$ cat src/rtl/cpsd_report_tx_if.sv
// Class inputs, overrun control and UART status/line of the CPSD report transmitter.
interface cpsd_report_tx_if;
  logic normal;
  logic AF;
  logic VF;
  logic clr_overrun;
  logic tx;
  logic busy;
  logic overrun;

  modport master (
    output normal, AF, VF, clr_overrun,
    input  tx, busy, overrun
  );

  modport slave (
    input  normal, AF, VF, clr_overrun,
    output tx, busy, overrun
  );
endinterface

$ cat src/rtl/cpsd_report_tx.sv
// Turns class changes of the CPSD classifier into tagged report bytes and sends
// them as 8N1 UART frames through a one-entry pending buffer.
module cpsd_report_tx #(
  parameter int unsigned CLKS_PER_BIT = 16,
  parameter int unsigned SEQ_WIDTH    = 4
) (
  input  logic             clk,
  input  logic             rstn,
  input  logic             en,
  cpsd_report_tx_if.slave  bus
);

  localparam int unsigned CW = (CLKS_PER_BIT > 1) ? $clog2(CLKS_PER_BIT) : 1;
  localparam logic [CW-1:0] CNT_LAST = CW'(CLKS_PER_BIT - 1);

  typedef enum logic [1:0] {IDLE, START, DATA, STOP} state_t;

  state_t               state_q;
  logic [2:0]           code_q;
  logic [2:0]           last_q;
  logic [SEQ_WIDTH-1:0] seq_q;
  logic [7:0]           pend_q;
  logic                 pend_valid_q;
  logic                 overrun_q;
  logic [7:0]           shift_q;
  logic [2:0]           bit_q;
  logic [CW-1:0]        cnt_q;
  logic                 tx_q;
  logic                 busy_q;

  logic                 evt;
  logic                 multi;
  logic [7:0]           rpt_byte;
  logic                 consume;
  logic                 cnt_last;

  always_comb begin
    evt      = (code_q != last_q) && (code_q != 3'b000);
    multi    = (code_q[2] & code_q[1]) | (code_q[2] & code_q[0]) | (code_q[1] & code_q[0]);
    rpt_byte = 8'({seq_q, multi, code_q});
    consume  = (state_q == IDLE) && pend_valid_q;
    cnt_last = (cnt_q == CNT_LAST);
  end

  always_ff @(posedge clk or negedge rstn) begin
    if (!rstn) begin
      state_q      <= IDLE;
      code_q       <= '0;
      last_q       <= '0;
      seq_q        <= '0;
      pend_q       <= '0;
      pend_valid_q <= 1'b0;
      overrun_q    <= 1'b0;
      shift_q      <= '0;
      bit_q        <= '0;
      cnt_q        <= '0;
      tx_q         <= 1'b1;
      busy_q       <= 1'b0;
    end else if (en) begin
      code_q <= {bus.VF, bus.AF, bus.normal};
      last_q <= code_q;

      // An event landing on the consume edge refills pending while the old
      // byte moves to the shifter, so it is not an overrun.
      if (evt) begin
        seq_q        <= seq_q + SEQ_WIDTH'(1);
        pend_q       <= rpt_byte;
        pend_valid_q <= 1'b1;
      end else if (consume) begin
        pend_valid_q <= 1'b0;
      end

      if (evt && pend_valid_q && !consume) begin
        overrun_q <= 1'b1;
      end else if (bus.clr_overrun) begin
        overrun_q <= 1'b0;
      end

      case (state_q)
        IDLE: begin
          tx_q   <= 1'b1;
          busy_q <= 1'b0;
          cnt_q  <= '0;
          if (pend_valid_q) begin
            shift_q <= pend_q;
            state_q <= START;
            tx_q    <= 1'b0;
            busy_q  <= 1'b1;
          end
        end
        START: begin
          if (cnt_last) begin
            cnt_q   <= '0;
            bit_q   <= '0;
            tx_q    <= shift_q[0];
            shift_q <= shift_q >> 1;
            state_q <= DATA;
          end else begin
            cnt_q <= cnt_q + CW'(1);
          end
        end
        DATA: begin
          if (cnt_last) begin
            cnt_q <= '0;
            if (bit_q == 3'd7) begin
              tx_q    <= 1'b1;
              state_q <= STOP;
            end else begin
              bit_q   <= bit_q + 3'd1;
              tx_q    <= shift_q[0];
              shift_q <= shift_q >> 1;
            end
          end else begin
            cnt_q <= cnt_q + CW'(1);
          end
        end
        STOP: begin
          if (cnt_last) begin
            cnt_q   <= '0;
            busy_q  <= 1'b0;
            state_q <= IDLE;
          end else begin
            cnt_q <= cnt_q + CW'(1);
          end
        end
        default: begin
          state_q <= IDLE;
          tx_q    <= 1'b1;
          busy_q  <= 1'b0;
        end
      endcase
    end
  end

  assign bus.tx      = tx_q;
  assign bus.busy    = busy_q;
  assign bus.overrun = overrun_q;

endmodule

$ cat src/flat_wrapper.sv
// flat-port wrapper written by rule: the top's interface ports become plain ports
module cpsd_report_tx_flat 
#(
  parameter int unsigned CLKS_PER_BIT = 16,
  parameter int unsigned SEQ_WIDTH    = 4
)
  (clk, rstn, en, bus_normal, bus_AF, bus_VF, bus_clr_overrun, bus_tx, bus_busy, bus_overrun);
  cpsd_report_tx_if bus_i ();
  input  logic clk;
  input  logic rstn;
  input  logic en;
  input wire logic [$bits(bus_i.normal)-1:0] bus_normal;
  input wire logic [$bits(bus_i.AF)-1:0] bus_AF;
  input wire logic [$bits(bus_i.VF)-1:0] bus_VF;
  input wire logic [$bits(bus_i.clr_overrun)-1:0] bus_clr_overrun;
  output wire logic [$bits(bus_i.tx)-1:0] bus_tx;
  output wire logic [$bits(bus_i.busy)-1:0] bus_busy;
  output wire logic [$bits(bus_i.overrun)-1:0] bus_overrun;
  assign bus_i.normal = bus_normal;
  assign bus_i.AF = bus_AF;
  assign bus_i.VF = bus_VF;
  assign bus_i.clr_overrun = bus_clr_overrun;
  assign bus_tx = bus_i.tx;
  assign bus_busy = bus_i.busy;
  assign bus_overrun = bus_i.overrun;
  cpsd_report_tx #(.CLKS_PER_BIT(CLKS_PER_BIT), .SEQ_WIDTH(SEQ_WIDTH)) u_core (.clk(clk), .rstn(rstn), .en(en), .bus(bus_i));
endmodule
$ cat config.mk
export PLATFORM = asap7
export DESIGN_NAME = cpsd_report_tx_flat
export DESIGN_NICKNAME = d
export VERILOG_FILES = /design/src/rtl/cpsd_report_tx_if.sv /design/src/rtl/cpsd_report_tx.sv /design/src/flat_wrapper.sv
export SDC_FILE = /design/constraint.sdc
export NUM_CORES = 1
export LEC_CHECK = 0
export BUFFER_PORTS_ARGS = -buffer_cell BUFx2_ASAP7_75t_R
export CAP_MARGIN = 20
export CORE_MARGIN = 2.5
export CORE_UTILIZATION = 40
export CORNER = TC
export CTS_BUF_LIST = BUFx8_ASAP7_75t_R
export DETAILED_ROUTE_END_ITERATION = 7
export GPL_TIMING_DRIVEN = 0
export HOLD_SLACK_MARGIN = 5.0
export PLACE_DENSITY = 0.6
export SLEW_MARGIN = 0
export SYNTH_ARGS = -nofsm -noshare
export SYNTH_HDL_FRONTEND = slang
export SYNTH_SLANG_ARGS = --single-unit
export TNS_END_PERCENT = 20
$ cat constraint.sdc
# times in ps, capacitances in fF
create_clock -name clk -period 240 [get_ports clk]
set_clock_uncertainty 15 [all_clocks]
set_input_delay 48 -clock clk [delete_from_list [all_inputs] [get_ports clk]]
set_output_delay 48 -clock clk [all_outputs]
set_load 1 [all_outputs]
==> metrics.md <==
| Metric | Value |
|---|---|
| Most used cell, CP | `BUFx6f` |
| Number of global-route vias before repair | `1907` |
| Final Core Density | `between 50% and 60%` |
| CP startpoint kind | `flop` |
| Worst stage delay on the critical path | `between 50 and 60 ps` |
| Fmax | `3860 MHz` |
| Drt total wl | `around 520 um` |
| PwrDens | `25300 nW/um^2` |
| Synth area leaders | `DFFASRHQNx1, AO21x1, AOI21x1` |
| LEAKAGE | `28.1 nW` |
| Synth unique cells | `35` |
| Ant. Diodes | `0` |
| Crit path DAT | `274 ps` |
| Unrepaired setup endpoints after global routing | `yes` |
| Seq/Total Area, Yosys | `46.3%` |
| Total GRT Usage | `under 10%` |
| Hold WS | `~13 ps` |
| Crit-path max FO | `6` |
| Final Hold Viols | `0` |
| CP delay by family, top | `flip-flops` |
| Die Ht | `13.9 um` |
| Post-route cell area | `between 40 and 50 um^2` |
| Core area | `76.5 um^2` |
| Rows | `32` |
| Count leader, synth | `DFFASRHQNx1` |
| Status | `finished with violations` |
| Vias per Instance | `between 5 and 6` |
| Ys async rst share | `100%` |
| Hold Path Class | `in -> reg` |
| Seq cells post-synth | `39` |
| CTS Buf Count | `5` |
| Root Buffer | `BUFx8` |
| CP required | `255 ps` |
| H-tree level count | `2` |
| Final setup fails | `22` |
| Synth Warn # | `1` |
| Fin nets | `around 300` |
| Final GP Congestion | `0.523` |
| Remaining Overflow, GRT | `0` |
| Share of cells above drive strength 1 | `31.7%` |
| Max-slew violations | `0` |
| Synth Area per Inst | `0.153 um^2` |
| Top cells by count, synth | `DFFASRHQNx1, AO21x1, AOI21x1, INVx1, AND3x1` |
| Cell count after synthesis | `208` |
| Critical path class | `reg -> reg` |
| Number of max-cap violations | `0` |
| Predominant post-synthesis flop cell | `DFFASRHQNx1` |
| Crit path cell chain | `BUFx6f > XOR2x1 > OA31x2 > BUFx6f > AND3x1 > XNOR2x1` |
| Dpl cell area | `36.0 um^2` |
| Normalized max-slew margin | `47.3%` |
| DP HPWL | `357 um` |
| Syn Std Cell Area | `31.9 um^2` |
| CP Capture Type | `flop` |
| Worst Tran Pin Value | `between 150 and 200 ps` |
| Worst IR drop on VDD | `0.00495 V` |
| Total clock sinks | `39` |
| Setup WS pre-CTS | `-33.0 ps` |
| Routed via count | `roughly 2000` |
| Setup_tns | `-211 ps` |
| Die W | `13.9 um` |
| Crit-path slowest cell | `DFFASRHQNx1` |
| DRC Markers | `0` |
| Wire length per cell | `approximately 1.5 um` |
| First drt pass iteration count | `2` |
| Reg clk slew, reported paths | `16 ps` |
| Maximum buffer depth of the clock tree | `2` |
| Worst path bufs/invs | `2` |
| Port bufs | `8` |
| Period minus WS final | `259 ps` |
| Layout area overhead | `25.6%` |
| Failing checks | `negative setup slack` |
| Starting DRT DRC Count | `81` |
| TritonCTS clock tree | `built` |
| Top cell type by total area after synthesis | `DFFASRHQNx1` |
| Largest net degree at the start of global routing | `40` |
| I/O pin total | `10` |
| First-pass GRT wire length | `just under 900 um` |
| Clock Latency Late Sink | `48 ps` |
| Initial core utilization | `41.7%` |
| ANT nets after route | `0` |
| Final worst-path cycle share | `108%` |
| PnR worst setup slack | `-18.9 ps` |
| DIE AREA | `roughly 190 um^2` |
| Yosys top cell area share | `46.3%` |
[cell families (layout without fill, tap and decap cells)]
group	Yosys count	after routing	share of synthesized area (%)
simple gates	60	60	17.7
fa+ha+maj	1	1	0.411
buf+inv	31	72	7.31
other cells	1	39	0.137
xor+xnor	10	10	5.26
compound gates	66	66	22.8
flops	39	39	46.3
[placed cells by master (no fill, tap or decap), types with 2 or more instances in the layout]
master / instances
BUFx3: 24
NAND2x1: 7
TIEHIx1: 39
OR3x1: 8
AND3x1: 11
OR4x1: 4
XNOR2x2: 5
INVx1: 14
AO21x1: 28
BUFx2: 14
NOR2x1: 6
XNOR2x1: 2
BUFx8: 6
OA21x2: 3
OAI21x1: 10
OA31x2: 2
OA211x2: 3
XOR2x1: 3
BUFx6f: 13
AOI21x1: 14
AND2x2: 11
AND4x1: 4
NAND2x2: 4
DFFASRHQNx1: 39
[state kept, by name (all words and copies together) (netlist names)]
| name | cells |
|---|---|
| u_core.pend_valid_q | 1 |
| u_core.shift_q | 8 |
| u_core.bus.tx | 1 |
| u_core.state_q | 2 |
| u_core.pend_q | 8 |
| u_core.cnt_q | 4 |
| u_core.seq_q | 4 |
| u_core.last_q | 3 |
| u_core.bus.overrun | 1 |
| u_core.bus.busy | 1 |
| u_core.code_q | 3 |
| u_core.bit_q | 3 |
[power breakdown]
part | switching [mW] | internal (mW)
clock | 0.0632 | 0.0859
sequential | 0.0496 | 0.292
combinational | 0.249 | 0.272
[per-layer routing]
layer | GRT usage, % | up-vias | routed length (um)
M5 | 1.02 | 0 | 10
M3 | 6.47 | 51 | 249
M4 | 1.61 | 7 | 37
M2 | 7.79 | 1132 | 217
M6 | 0 | 0 | 0
M7 | 0 | - | 0
M1 | - | 820 | -
[through the flow]
step / total power [mW] / cells
after floorplan: 0.738 / 246
after global placement: 0.784 / 318
after detailed placement: 0.788 / 318
after CTS: 1.01 / 351
after global routing: 1.05 / 351
final: 1.01 / 351
[layout make-up]
class | instances | area, um^2
buffer | 17 | 1.97
clock buffer | 6 | 1.05
tie | 39 | 1.71
sequential | 39 | 14.8
fill | 461 | 36.5
inverter | 14 | 0.612
multi-input combinational | 137 | 15.0
tap | 64 | 1.87
timing repair buffer | 34 | 3.05
clock inverter | 1 | 0.0583
[what timing repair did]
item / CTS / global route
gates resized for setup: 10 / 4
endpoints found under the setup margin: 29 / 27
cloned: 1 / 0
hold buffers: 3 / 0
hold endpoints to repair: 3 / 0
pin swaps: 18 / 3
setup buffers: 22 / 0
[worst register-to-register path: cells and delay by family (launching register included)]
family,cells,stage delay [ps]
buffers and inverters,2,46
DFF,1,59
xor gates and xnor gates,2,51
and+or+nand+nor,1,28
AOI/OAI and AO/OA,1,41
[path summary, 6_finish.rpt]
check | slack, ps | from | depth (start not counted) | endpoint
setup / recovery | -19 | u_core.code_q[1] | 6 | u_core.seq_q[3]
hold / removal | 13 | bus_clr_overrun | 3 | u_core.bus.overrun
setup reg to reg | -19 | u_core.code_q[1] | 6 | u_core.seq_q[3]
hold reg to reg | 42 | u_core.pend_q[7] | 1 | u_core.pend_q[7]
max in group asynchronous | 123 | rstn | 1 | u_core.bus.tx
min in group asynchronous | 16 | rstn | 1 | u_core.bit_q[1]
(Power assumes the default switching activity.)
